[src/rtl/lcd_pkg.sv]
// Shared constants for the HD44780 write engine: FSM state encoding,
// default timing in iCLK cycles and the slow (clear/home) command codes.
package lcd_pkg;

    // 82000 cycles of clear/home wait needs 17 bits.
    localparam int TIMER_W = 17;

    localparam logic [1:0] ST_IDLE  = 2'd0;
    localparam logic [1:0] ST_SETUP = 2'd1;
    localparam logic [1:0] ST_PULSE = 2'd2;
    localparam logic [1:0] ST_EXEC  = 2'd3;

    localparam int unsigned DEF_EN_SETUP   = 2;
    localparam int unsigned DEF_EN_WIDTH   = 16;
    localparam int unsigned DEF_EXEC_SHORT = 2500;
    localparam int unsigned DEF_EXEC_LONG  = 82000;

    localparam logic [7:0] CMD_CLEAR    = 8'h01;
    localparam logic [7:0] CMD_HOME     = 8'h02;
    localparam logic [7:0] CMD_HOME_ALT = 8'h03;

    // Clear and return-home are the only commands with the long busy time.
    function automatic logic is_slow_cmd(input logic rs, input logic [7:0] data);
        return !rs && (data == CMD_CLEAR ||
                       data == CMD_HOME  ||
                       data == CMD_HOME_ALT);
    endfunction

endpackage

[src/rtl/lcd_timer.sv]
// Loadable down-counter used for every wait in the LCD write FSM.
// Ports: clk, rst_n (async low), load, load_value in; value, expired out.
module lcd_timer
    import lcd_pkg::*;
(
    input  logic               clk,
    input  logic               rst_n,
    input  logic               load,
    input  logic [TIMER_W-1:0] load_value,
    output logic [TIMER_W-1:0] value,
    output logic               expired
);

    // Loading N gives N cycles: the last one is the cycle showing 1.
    assign expired = (value <= TIMER_W'(1));

    always_ff @(posedge clk or negedge rst_n) begin
        if (!rst_n) begin
            value <= '0;
        end else if (load) begin
            value <= load_value;
        end else if (value != '0) begin
            value <= value - TIMER_W'(1);
        end
    end

endmodule

[src/rtl/lcd_write_engine.sv]
// HD44780 single-byte write engine: setup, enable pulse, then busy wait.
// Ports: iCLK, iRST_N, iDATA, iRS, iStart in; oDone, LCD_DATA/RS/RW/EN out.
module lcd_write_engine
    import lcd_pkg::*;
#(
    parameter int unsigned EN_SETUP   = DEF_EN_SETUP,
    parameter int unsigned EN_WIDTH   = DEF_EN_WIDTH,
    parameter int unsigned EXEC_SHORT = DEF_EXEC_SHORT,
    parameter int unsigned EXEC_LONG  = DEF_EXEC_LONG
) (
    input  logic       iCLK,
    input  logic       iRST_N,
    input  logic [7:0] iDATA,
    input  logic       iRS,
    input  logic       iStart,
    output logic       oDone,
    output logic [7:0] LCD_DATA,
    output logic       LCD_RS,
    output logic       LCD_RW,
    output logic       LCD_EN
);

    logic [1:0]         state;
    logic               start_d;
    logic               start_det;
    logic               tmr_load;
    logic [TIMER_W-1:0] tmr_din;
    logic [TIMER_W-1:0] tmr_value_unused;
    logic               tmr_expired;

    assign LCD_RW = 1'b0;

    // start_d resets high so a start held across reset release is ignored.
    assign start_det = iStart && !start_d && (state == ST_IDLE);

    lcd_timer u_timer (
        .clk        (iCLK),
        .rst_n      (iRST_N),
        .load       (tmr_load),
        .load_value (tmr_din),
        .value      (tmr_value_unused),
        .expired    (tmr_expired)
    );

    // LCD_DATA/LCD_RS hold the latched byte, so they select the busy time.
    always_comb begin
        tmr_load = 1'b0;
        tmr_din  = '0;
        case (state)
            ST_IDLE: begin
                if (start_det) begin
                    tmr_load = 1'b1;
                    tmr_din  = TIMER_W'(EN_SETUP);
                end
            end
            ST_SETUP: begin
                if (tmr_expired) begin
                    tmr_load = 1'b1;
                    tmr_din  = TIMER_W'(EN_WIDTH);
                end
            end
            ST_PULSE: begin
                if (tmr_expired) begin
                    tmr_load = 1'b1;
                    tmr_din  = is_slow_cmd(LCD_RS, LCD_DATA)
                             ? TIMER_W'(EXEC_LONG)
                             : TIMER_W'(EXEC_SHORT);
                end
            end
            default: begin
                tmr_load = 1'b0;
            end
        endcase
    end

    always_ff @(posedge iCLK or negedge iRST_N) begin
        if (!iRST_N) begin
            state    <= ST_IDLE;
            start_d  <= 1'b1;
            LCD_EN   <= 1'b0;
            LCD_DATA <= 8'h00;
            LCD_RS   <= 1'b0;
            oDone    <= 1'b0;
        end else begin
            start_d <= iStart;
            case (state)
                ST_IDLE: begin
                    if (start_det) begin
                        LCD_DATA <= iDATA;
                        LCD_RS   <= iRS;
                        oDone    <= 1'b0;
                        state    <= ST_SETUP;
                    end
                end
                ST_SETUP: begin
                    if (tmr_expired) begin
                        LCD_EN <= 1'b1;
                        state  <= ST_PULSE;
                    end
                end
                ST_PULSE: begin
                    if (tmr_expired) begin
                        LCD_EN <= 1'b0;
                        state  <= ST_EXEC;
                    end
                end
                ST_EXEC: begin
                    if (tmr_expired) begin
                        oDone <= 1'b1;
                        state <= ST_IDLE;
                    end
                end
                default: begin
                    state <= ST_IDLE;
                end
            endcase
        end
    end

endmodule

[config.mk]
export PLATFORM = ihp-sg13g2
export DESIGN_NAME = lcd_write_engine
export DESIGN_NICKNAME = d
export VERILOG_FILES = /design/src/rtl/lcd_pkg.sv /design/src/rtl/lcd_timer.sv /design/src/rtl/lcd_write_engine.sv
export SDC_FILE = /design/constraint.sdc
export NUM_CORES = 1
export LEC_CHECK = 0
export ABC_AREA = 1
export ABC_CLOCK_PERIOD_IN_PS = 1030
export BUFFER_PORTS_ARGS = -buffer_cell sg13g2_buf_2
export CAP_MARGIN = 20
export CORE_ASPECT_RATIO = 0.7
export CORE_MARGIN = 24
export CORE_UTILIZATION = 48
export DETAILED_ROUTE_END_ITERATION = 12
export PLACE_DENSITY = 0.85
export SETUP_SLACK_MARGIN = 0.15
export SYNTH_ARGS = -nofsm -noshare
export SYNTH_HDL_FRONTEND = slang
export SYNTH_SLANG_ARGS = --single-unit
[constraint.sdc]
create_clock -name iCLK -period 1.03 [get_ports iCLK]
set_input_delay 0.206 -clock iCLK [delete_from_list [all_inputs] [get_ports iCLK]]
set_output_delay 0.206 -clock iCLK [all_outputs]
set_load 0.01 [all_outputs]
# Yosys cells after proc, flatten, opt, wreduce, memory -nomap -nowiden
# Cells that the tools add are included.
[totals]
output_inout_bits = 12
register_bits = 31
in_bits = 12
[classes]
add_sub_neg = 1
eq_ne = 10
n_lt_le_gt_ge = 1
reduce_logical = 17
muxes = 20
[op_table]
columns = ["cell", "n"]
rows = [
  ["$mux W17", 4],
  ["$pmux W17 S3", 1],
  ["$le A17 B1 Y1 const B", 1],
  ["$reduce_bool A17 Y1", 1],
  ["$sub A17 B1 Y17 const B", 1],
  ["$eq A8 B2 Y1 const B", 2],
  ["$mux W2", 5],
  ["$eq A8 B1 Y1 const B", 1],
  ["$ne A2 B2 Y1 const B", 4],
  ["$pmux W2 S4", 1],
  ["$pmux W1 S2", 3],
  ["$reduce_and A3 Y1", 2],
  ["$reduce_bool A2 Y1", 3],
  ["$mux W1", 5],
  ["$mux W5", 1],
  ["$eq A2 B2 Y1 const B", 2],
  ["$reduce_and A4 Y1", 1],
  ["$logic_and A1 B1 Y1", 3],
  ["$eq A2 B1 Y1 const B", 1],
  ["$logic_not A1 Y1", 2],
  ["$logic_not A2 Y1", 1],
  ["$logic_or A1 B1 Y1", 2],
  ["$reduce_and A2 Y1", 1],
  ["$reduce_or A2 Y1", 1],
]

# Logic depth before layout (Yosys ltp)
# Gate-level depths: netlist (run 1).
[logic_depth]
ltp_word = 8
depth_mapped = 10
depth_no_buf = 10

# By module
# From an unflattened synthesis (run 1), not the netlist that was laid out.
[unflattened]
cells_unflattened = 204
hier_area_um2 = 2917.6
[modules_own_cells]
columns = ["mod", "n_inst", "seq_area_each_um2", "cells_each", "area_per_inst_um2"]
rows = [
  ["lcd_timer", 1, 832.8, 130, 1763.6],
  ["lcd_write_engine", 1, 685.8, 74, 1154.0],
]

# Worst setup path before layout (run 1)
# No wires, ideal clock.
[synth_path]
kind = "reg2reg"
start = "register u_timer.value[0]"
end = "register u_timer.value[15]"
path_slack_ns = 0.066
t_arrival_ns = 0.838
synth_period_minus_slack_ns = 0.964
path_stages_with_launch = 7
path_buffers = 0
path_cell_list = "dfrbpq_1 > nor2_2 > nand2_2 > nor2b_2 > nand3_1 > xor2_1 > nor3_2"
[synth_between]
elab_chain_cells = 4
[synth_lines]
columns = ["element", "line", "text"]
rows = [
  ["start, declared", "lcd_timer.sv:10", "output logic [TIMER_W-1:0] value,"],
  ["start signal, assigned", "lcd_timer.sv:21", "value <= load_value;"],
  ["start signal, assigned", "lcd_timer.sv:23", "value <= value - TIMER_W'(1);"],
  ["$le A17 B1 Y1", "lcd_timer.sv:15", "assign expired = (value <= TIMER_W'(1));"],
  ["$mux W17 / $mux W1 (equally long branches)", "lcd_write_engine.sv:63, lcd_write_engine.sv:57", ""],
  ["$pmux W17 S3 / $pmux W1 S2 (equally long branches)", "lcd_write_engine.sv:49", "case (state)"],
  ["$mux W17 / $reduce_bool A2 Y1 (equally long branches)", "--", ""],
]
# Parallel ways exist; a longest one is shown, timed or not. The select of a mux whose other input is x is not followed.
# A chain may end at the register's enable or synchronous reset.

# Final worst setup path (run 1)
[layout_path]
start = "register u_timer.value[11]"
end = "register u_timer.value[8]"
# The elaborated chain is that of the path after synthesis.

==> reports/summary.md, run 1 <==
The maximum VDD drop was 7325 uV; the proportion of synthesized chip area in sequential cells was 0.5521. For the final routed database, the setup TNS stands at -1778 ps. 24 I/O pins were placed. The critical path's largest stage delay is 200 ps, and the number of rows created at floorplan is 16.

The flop and latch count out of synthesis was 31; the compound-cell area share of the yosys netlist was 0.06925. The die covers 0.01542 sq mm. Among all flip-flop cells after synthesis, the most frequent one is dfrbpq_1. Detailed-routing iteration count for the pre-antenna-repair pass: 4. Summing all flip-flop and latch instances after layout gives 0.001535 sq mm. The clock arrives with 13.10 ps of skew. Portion of synthesized cell area occupied by the leading cell type: 0.5521. The final layout contains 269 nets. The number of slew-limit violations in the final report is 0, and the worst path buffer plus inverter count is 1.

The largest fanout on the critical path was 4; the hold violation total from the final report was 0. For the total nets after synthesis, the log shows 175. The starting density of the core is 0.5040. Clock root buffer: buf_4. The worst max-slew margin expressed relative to the limit was 0.9148; the vias after detailed routing was 1479.

From left edge to right edge, the die measures 138.5 um. The type of destination of the critical path is a flip-flop. The actual transition at the worst max-transition pin is 213.5 ps, and the number of distinct library cell variants in the gate-level netlist after synthesis is 25. Dividing the detail-routed wire length by the instance count gives 25.19 um.

Antenna diode count: 0. The height of the die works out to 111.3 um. By area, the combinational part of the netlist is dominated by simple AND/OR/NAND/NOR gates. Once detailed placement completed, the half-perimeter wirelength came to 4.034 mm. The family with the most delay on the worst path was simple AND/OR/NAND/NOR gates. The initial antenna violation count is 0.

In this run the static leakage power is 134.8 nW. For the finished layout, the period the worst path requires is 1150 ps. First-pass GRT wire length: 8.877 mm. The run gives 0 as the max-fanout violation count. In this run the cell area of the synthesized design comes to 0.002751 sq mm.

Number of global-route vias before repair: 1420. For the final design utilization, the log shows 0.6998. The startpoint identified for the worst register-to-register timing path is u_timer.value[11]. The slowest cell on the critical path was dfrbpq_2. The tools report the final setup violation count as 21. Once detail routing completed, the nets flagged for antenna violations numbered 0. Count of inserted tapcells: 0.

Entering global routing, the biggest net connects 9 pins. Setup repair after global routing could not meet its margin everywhere. In the synthesized netlist, the number of instances is 163. Synthesized-area fraction occupied by xor and xnor cells: 0.03166. The path type of the worst min-delay path was in -> reg.

TritonCTS built the clock tree. The H-tree depth reported by CTS came out at 3. The flow ran to the end, but the final reports show violations. Counting instances in the post-synthesis netlist gives the leading cell types as 31 x dfrbpq_1, 27 x nand2_1, 20 x nor2_1, 14 x a21oi_1, 11 x inv_1.

Summing all multi-input logic gate instances after layout gives 0.001270 sq mm. The maximum clock insertion buffer count is 2. In the routed layout, each cell is associated on average with a via count of 5.645. The logs give -119.6 ps for the worst setup slack after layout and 31 for the clock net sink count. The standard cell core area was 0.005458 sq mm; the initial detailed-routing violation count was 102. Count of synthesis-stage warnings from yosys: 1.

Hold repair after CTS inserted 0 buffers. Worst setup path startpoint: u_timer.value[11]. The final reports fail on setup timing. The power per cell area was 612.0 mW/mm^2; the area added between synthesis and finish was 38.85%. For the data required time of the worst path, the log shows 1140 ps. The mean instance size in the synthesized netlist came out at 16.88 sq um.

The later pin in the worst-skew pair is clocked with a latency of 230 ps. OpenSTA, run right after detailed placement, puts the worst setup slack at -58.79 ps. Simple logic cell fraction of the synthesized area: 0.2500.

At the worst endpoint, the arrival time is 1260 ps. dfrbpq_1 is the most common cell in the netlist. Kind of critical path: reg -> reg. The total CTS buffers was 9. After clock tree synthesis, the clock-pin slew on the worst setup and hold paths is 50 ps.

The share of layout cells above drive strength 1 came out at 0.4046. The combined global-route utilization of all metal layers is 0.05308, and the share of synthesized area spent on multiplexers is 0.05937. The worst hold path begins at iStart. The post-synthesis cell type with the largest combined area is dfrbpq_1.

Ranked by total cell area, the synthesized netlist is headed by dfrbpq_1 55%, nand2_1 7.1%, mux2_1 5.9%. At the end of routability-driven placement, the weighted congestion stood at 0.4531. Counting the fill cells in the layout gives 231.

Counting stages on the worst path, the most repeated cell is nor2_2. For this run, the top clock speed supported by timing is 869.9 MHz. Remaining design rule violation count: 0. The signal on the critical path passes through nor2_2 > nand2_2 > nor2_2 > nand3_1 > nand2_2 > buf_2 > a21oi_1 > nor2b_1 > nor2_2.

The final layout contains routed wiring with a total length of 6.601 mm. The tool flagged a number of max-cap violations equal to 0. In this run the tool buffered the top-level ports with 22 buffer cells. The critical path startpoint category is a flip-flop. For this run the aggregate overflow at the end of global routing stands at 0. The share of the clock period used by the worst path is 1.116.
[worst paths after layout]
path | to | slack, ps | cells past startpoint
setup / recovery | u_timer.value[8] | -120 | 9
hold / removal | start_d | 100 | 2
setup reg to reg | u_timer.value[8] | -120 | 9
hold reg to reg | LCD_EN | 310 | 1
max in group asynchronous | u_timer.value[7] | 500 | 2
min in group asynchronous | u_timer.value[8] | 240 | 1
[power by group]
part	internal, W	total [W]	switching [W]
Combinational	0.0000140	0.0000367	0.0000227
Sequential	0.00158	0.00158	0.000000373
Clock	0.000388	0.000722	0.000334
Total	0.00198	0.00234	0.000357
[state kept, by name, indices dropped and copies added (netlist names)]
signal         flops
state              2
LCD_RS             1
LCD_EN             1
start_d            1
u_timer.value     17
oDone              1
LCD_DATA           8
[timing repair]
item,CTS,global route
gates resized for setup,23,23
pin swaps,13,19
setup buffers,12,15
endpoints found under the setup margin,30,30
[placed cells by master (no fill, tap or decap), drive strengths merged]
master,n
buf,100
nand2,36
dfrbpq,31
nor2,25
inv,15
a21oi,14
mux2,9
nand3,6
nor3,5
xor2,3
o21ai,3
xnor2,3
nand3b,2
a21o,2
nor2b,2
nand2b,2
nor4,1
nand4,1
a22oi,1
tielo,1
[through the flow]
stage | hold slack (ps) | area [sq um] | power [W] | instances
after floorplan | 256.8 | 2778 | 0.001599 | 163
after global placement | 298.0 | 3235 | 0.001630 | 219
after detailed placement | 305.6 | 3235 | 0.001631 | 219
after CTS | 91.71 | 3605 | 0.002328 | 247
after global routing | 78.93 | 3819 | 0.002394 | 262
final | 102.6 | 3819 | 0.002338 | 262
[worst register-to-register path, stage by stage, from the launching register on]
cell,delay (ps)
dfrbpq_2,200
nor2_2,110
nand2_2,90
nor2_2,100
nand3_1,120
nand2_2,100
buf_2,100
a21oi_1,50
nor2b_1,100
nor2_2,50
[kinds of logic after synthesis]
family          Yosys count
mux                       9
compound gates           20
flops                    31
other cells               1
xor+xnor                  6
buf+inv                  16
simple gates             80
[area by class of cell]
| class | count | area share |
|---|---|---|
| multi-input combinational | 115 | 0.3325 |
| tie | 1 | 0.001900 |
| clock buffer | 15 | 0.04561 |
| timing repair buffer | 85 | 0.1933 |
| clock inverter | 1 | 0.001425 |
| inverter | 14 | 0.02328 |
| sequential | 31 | 0.4019 |
[layer usage]
metal   part of all wire  vias up  routed length, um  GRT usage
Metal4             0.049        0                325   0.001210
Metal1                 -      747                  -          -
Metal5                 0        -                  0          0
Metal2              0.57      680               3782     0.1428
Metal3              0.38       52               2494    0.07698
Power figures use the tool's default switching activity.
==> inputs of run 2 (changes only) <==
--- a/config.mk
+++ b/config.mk
@@ -12,6 +12,7 @@
 export CORE_ASPECT_RATIO = 0.7
 export CORE_MARGIN = 24
 export CORE_UTILIZATION = 48
+export CTS_BUF_LIST = sg13g2_buf_8
 export DETAILED_ROUTE_END_ITERATION = 12
 export PLACE_DENSITY = 0.85
 export SETUP_SLACK_MARGIN = 0.15
==> run 2 against run 1 <==
Compared with the run above: the run still ends with setup timing unresolved; combinational power fell by 3%; wire length shrank 11%; final cell count decreased by 4.2%; flip-flop and latch count unchanged; first-iteration DRC count fell by 21%; clock skew down 9.6 ps; sequential share of layout area up 0.40 points; maximum frequency is 7.3% higher; register-to-register slack improved by 80 ps; non-clock buffer count shrank 11; sequential power about the same; global-route usage shrank 0.11 points; critical endpoint unchanged.
==> reports/summary.md, run 2 (synthesis results as in run 1) <==
The share of the clock period used by the worst path is 1.040, and the antenna diode count is 0. The congestion estimate from routability-driven global placement came to 0.4531. TritonCTS built the clock tree. For the pin with the worst max-slew slack, the measured transition is 216.9 ps.

After the last flow step, the layout net total stands at 258. Post-layout instance count excluding filler cells: 251. Max-cap violations in this run came to 0. Detailed placement finished with a half-perimeter wire length of 4.034 mm. The setup path with the least slack is of type reg -> reg. The count of buffers inserted at the top-level ports works out to 22.

More flip-flops sit in one register than any other, and that register is u_timer.value. The share of layout cells above drive strength 1 is 0.3984, and the first-pass GRT wire length is 8.769 mm. The worst hold path begins at iStart.

The count of inserted tapcells is 0. The tree is rooted in a buf_8. The detail-routed via count per cell was 5.546.

Critical path startpoint category: a flip-flop. The run finished, with violations left. Number of slew-limit violations in the final report: 0. Setup repair after global routing could not meet its margin everywhere. The final reports fail on setup timing. For the starting density of the core, the log shows 0.5040. The worst slack on hold paths was 152.5 ps. Horizontal die dimension: 138.5 um. The area added between synthesis and finish was 37.34%. After clock tree synthesis, the clock-pin slew on the worst setup and hold paths is 30 ps. For the worst max-slew margin expressed relative to the limit, the log shows 0.9135. The number of flip-flops in the largest register was 17. Entering global routing, the biggest net connects 9 pins. The startpoint identified for the worst register-to-register timing path is u_timer.value[11]. Clock skew on the completed layout was measured at 3.478 ps. The logs give 0 for the hold violation total from the final report and 0 for the total grt overflow. The overall routed net length came out at 5.878 mm.

In the layout the commonest cells are 38 x buf_1, 31 x buf_2, 24 x nand2_1. Once detail routing completed, the nets flagged for antenna violations numbered 0. The run gives 1080 ps as the data required time of the worst path.

The tools report the combined global-route utilization of all metal layers as 0.05197. The wire length per cell after detailed routing came out at 23.42 um. The floorplan step defined a die boundary enclosing 0.01542 sq mm. For this run, design rule violations remaining after detail routing come to 0.

The first routing iteration left 81 violations. The path type of the worst min-delay path was in -> reg. Internal power comes to 0.002258 W.

The tools report the worst setup path startpoint as u_timer.value[11]. For the worst setup slack after layout, the log shows -41.35 ps. The run gives 0.0003927 W as the switching component of the power. For the finished layout, the period the worst path requires is 1071 ps. The switching portion of total power was 0.1481; the maximum clock insertion buffer count was 2. Summed over all cells, the static leakage comes to 137.7 nW. Most common cell after layout, fill and taps aside: buf_1. In this run the power density over the cells is 701.8 mW/mm^2.

The final sum of negative setup slack came out at -444.7 ps. The number of global-route vias before repair was 1436. The tools report the initial antenna violation count as 0. IR analysis of the VDD net gives a maximum drop of 3936 uV.

The run gives 0.389 as the clock network power share. Clock tree synthesis inserted a total of 9 buffers. For the max-fanout violation count, the log shows 0. The portion of total power attributed to combinational logic was 0.013.

The largest registers in the layout are u_timer.value x17, LCD_DATA x8, state x2. Setup violations remaining at the end of the flow were counted as 17. The logs give 24 for the top-level I/O count and 0.598 for the sequential group share of total power. The number of rows created at floorplan is 16. For the worst setup path, the data arrival time is 1120 ps. The standard cell core area is 0.005458 sq mm. The tree built by TritonCTS fans out to 31 sinks. The detailed-routing iteration count for the pre-antenna-repair pass was 4; the clock latency on the worst-skew pair was 170 ps. The fmax came out at 933.4 MHz. Once placement completed, the tool counted placed cells totaling 219. The worst setup path is captured at a flip-flop.

The vias after detailed routing was 1392. The die is 111.3 um tall. CTS built an H-tree with a depth of 3.

The largest fanout on the critical path is 4.
-- run 2: repair_timing --
action | CTS | global route
setup buffers | 11 | 5
pin swaps | 13 | 15
setup endpoints to repair | 30 | 30
resized for setup | 21 | 18
hold buffers | 0 | 0
-- run 2: power groups by stage --
stage	logic [W]	clock network (W)	registers (W)
after global routing	0.0000389	0.00110	0.00158
after floorplan	0.00000170	0	0.00160
after global placement	0.0000342	0	0.00160
after CTS	0.0000353	0.00104	0.00158
after detailed placement	0.0000351	0	0.00160
final	0.0000355	0.00103	0.00158
-- run 2: path summary, 6_finish.rpt --
path | endpoint | slack, ps | cells past startpoint
worst max-delay path | u_timer.value[8] | -40 | 9
worst min-delay path | start_d | 150 | 2
worst max register to register | u_timer.value[8] | -40 | 9
worst min register to register | LCD_EN | 310 | 1
max in group asynchronous | u_timer.value[7] | 450 | 2
min in group asynchronous | u_timer.value[13] | 290 | 1
-- run 2: per-layer routing --
layer | global-route usage | up-vias | wire length (um)
Metal1 | - | 725 | -
Metal2 | 0.1380 | 636 | 3367
Metal3 | 0.07652 | 31 | 2314
Metal4 | 0.001513 | 0 | 196
Metal5 | 0 | - | 0
-- run 2: area by class of cell --
| class | instances | area [sq um] |
|---|---|---|
| tie | 1 | 7.258 |
| clock buffer | 9 | 212.3 |
| inverter | 14 | 85.28 |
| timing repair buffer | 74 | 647.7 |
| sequential | 31 | 1533 |
| multi-input combinational | 115 | 1254 |
| fill | 234 | 1680 |
| clock inverter | 7 | 38.10 |
-- run 2: worst max-delay path, stage by stage, from the launching register on --
cell      delay (ps)
dfrbpq_2         180
nor2_2           100
nand2_2           80
nor2_2            90
nand3_1          130
nand2_2          100
buf_2            100
a21oi_1           40
nor2b_1           90
nor2_2            50
-- run 2: through the flow --
stage	total power [W]	instance area (sq um)	setup WS, ps	utilization
after detailed placement	0.001631	3235	-58.79	0.5928
after global placement	0.001630	3235	-47.07	0.5928
after floorplan	0.001599	2778	113.3	-
final	0.002651	3778	-41.35	0.6922
after global routing	0.002725	3778	-127.2	0.6922
after CTS	0.002661	3672	-30.49	0.6729
==> inputs of run 3 (changes only) <==
==> constraint.sdc (replaced) <==
create_clock -name iCLK -period 1.03 [get_ports iCLK]
set_input_delay 0.206 -clock iCLK [delete_from_list [all_inputs] [get_ports iCLK]]
set_output_delay 0.206 -clock iCLK [all_outputs]
set_load 0.05 [all_outputs]
==> run 3 against run 2 <==
Compared with the run above: the run still ends with setup timing unresolved; clock skew hardly changed; total power is 0.23% higher; final cell count is 6.0% higher; non-clock buffer count is 15 higher; largest power group unchanged.
==> reports/summary.md, run 3 (synthesis results as in run 1) <==
The worst setup path is launched from a flip-flop. The sequential group share of total power is 0.597, and the data required time of the worst path is 1050 ps. The logs give 3 for the H-tree depth reported by CTS and 24 for the top-level I/O count. Summed over all layers, the routed wires come to 7.285 mm. In the layout the commonest cells are 47 x buf_1, 37 x buf_2, 24 x nand2_1. For the number of global-route vias before repair, the log shows 1567.

The largest registers in the layout are u_timer.value x17, LCD_DATA x8, state x2. The tools report the leakage power as 129.8 nW. The worst setup slack after layout came out at -147.2 ps. The number of cells after detailed placement is 215. The kind of critical path was reg -> reg.

The vias after detailed routing is 1585, and the count of buffers inserted at the top-level ports is 22. The tools report the final design utilization as 0.7181. The run gives 0.015 as the portion of total power attributed to combinational logic. Leaving out fill and tap cells, the most frequent cell in the layout is buf_1. In the detailed route, the total length drawn on Metal3 is 2.713 mm.

The path type of the worst min-delay path was in -> reg. The maximum clock insertion buffer count came out at 2. The logs give 4.118 mm for the half-perimeter wire length of the detailed placement result and 273 for the final-stage net count. The logs give 0.06278 for the combined global-route utilization of all metal layers and 0 for the number of maximum-capacitance violations. The floorplan step set the die width to 138.5 um. The worst reg-to-reg setup slack was -150 ps; the power per cell area was 678.1 mW/mm^2.

The clock drives 31 sinks. The root buffer cell chosen for the clock tree is buf_8. Hold violation total from the final report: 0. STA puts the critical path data arrival time at 1200 ps. TritonCTS built the clock tree.

For this run, design rule violations remaining after detail routing come to 0. The height of the die was 111.3 um. For this floorplan the total number of well-tap instances is 0. The clock latency on the worst-skew pair is 170 ps. Setup repair after global routing could not meet its margin everywhere. The first global-routing pass estimated 10.48 mm of wire. The total overflow left after global routing is 0. The tools report the type of destination of the critical path as a flip-flop.

In this run the standard cell core region covers 0.005458 sq mm. The area added between synthesis and finish is 42.48%, and the post-layout instance count excluding filler cells is 266. The clock network power share was 0.388; the pin count of the biggest net entering global routing was 9.

The die covers 0.01542 sq mm. 0 antenna diodes ended up in the layout. Across the routed clock network, the largest skew measured is 3.554 ps. The fill cell instance count of the final layout is 231. The actual transition at the worst max-transition pin is 219.8 ps, and the switching component of the power is 0.0003979 W. The post-route antenna net violation count was 0; the max-fanout violation count was 0.

For this block, the initial DRC count from the detailed router was 117. Global placement routability congestion: 0.4531. Share of layout cells above drive strength 1: 0.4211. VDD sags by at most 6123 uV. Counting I/O delays and the setup requirement, the final critical path takes 1177 ps. The initial antenna violation count was 0. The run gives 21 as the final setup violation count. Clock-pin slew was measured on the worst setup and hold paths at 30 ps. u_timer.value holds more flip-flops than any other register. The run gives 691 um as the total length of routed Metal4 wires. For this block, wires on Metal2 add up to 3.880 mm.

The starting density of the core is 0.5040. The fmax is 849.5 MHz, and the detail-routed via count per cell is 5.959. For the total internal power, the log shows 0.002259 W. The run finished, with violations left. The switching portion of total power came out at 0.1497. The number of flip-flops in the largest register was 17; the share of the clock period used by the worst path was 1.143. Clock tree synthesis inserted a total of 9 buffers.

The checks that failed: setup timing. The tools report the worst max-slew margin expressed relative to the limit as 0.9123. The floorplan has 16 rows.

The wire length per cell after detailed routing is 27.39 um, and the number of slew-limit violations in the final report is 0. The detailed-routing iteration count for the pre-antenna-repair pass was 4; the largest fanout on the critical path was 4.
[run 3: layer usage]
layer | share of wire | vias to the layer above | global-route usage
Metal3 | 0.37 | 92 | 0.08492
Metal5 | 0 | - | 0
Metal2 | 0.53 | 736 | 0.1719
Metal4 | 0.095 | 0 | 0.006657
Metal1 | - | 757 | -
[run 3: cell type report]
class	count	area, sq um	area share
clock inverters	7	38.10	0.009722
multi-input cells	115	1257	0.3208
inverters	14	87.09	0.02222
clock buffers	9	212.3	0.05417
tie cells	1	7.258	0.001852
repair buffers	89	776.6	0.1981
flip-flops and latches	31	1540	0.3931
[run 3: per-stage QoR]
| step | instance area (sq um) | TNS, ps | worst slack [ps] | power, W | hold slack (ps) |
|---|---|---|---|---|---|
| 2_1_floorplan | 2783 | 0 | 113.3 | 0.001602 | 256.8 |
| 3_3_place_gp | 3208 | -48.08 | -18.10 | 0.001634 | 299.0 |
| 5_1_grt | 3919 | -3423 | -219.7 | 0.002731 | 179.7 |
| 3_5_place_dp | 3208 | -336.9 | -53.82 | 0.001635 | 303.2 |
| 4_1_cts | 3749 | -300.5 | -37.30 | 0.002659 | 177.0 |
| 6_report | 3919 | -1578 | -147.2 | 0.002657 | 179.9 |
[run 3: path summary, 6_finish.rpt]
| kind | from | to | cells after the start |
|---|---|---|---|
| setup / recovery | u_timer.value[5] | u_timer.value[15] | 8 |
| hold / removal | iStart | start_d | 2 |
| setup reg to reg | u_timer.value[5] | u_timer.value[15] | 8 |
| hold reg to reg | oDone | oDone | 1 |
| max in group asynchronous | iRST_N | LCD_DATA[7] | 2 |
| min in group asynchronous | iRST_N | u_timer.value[7] | 1 |
[run 3: power by group through the flow]
stage                     Clock, W  Sequential, W  Combinational (W)
after global routing       0.00110        0.00158          0.0000434
after detailed placement         0        0.00160          0.0000378
after CTS                  0.00104        0.00158          0.0000385
after global placement           0        0.00160          0.0000369
final                      0.00103        0.00159          0.0000402
after floorplan                  0        0.00160         0.00000452
[run 3: what timing repair did]
action,in CTS,in global routing
setup buffers,27,8
endpoints found under the setup margin,30,30
hold buffers,0,0
pin swaps,11,17
hold endpoints to repair,0,0
gates resized for setup,19,33
[run 3: critical path, cell delays in order (launching register included)]
cell and delay (ps):
dfrbpq_2 180, nor2_2 70, nand2_2 100, nor2_2 130, buf_1 100, nand3_1 80
buf_4 110, xor2_1 140, nor3_2 130
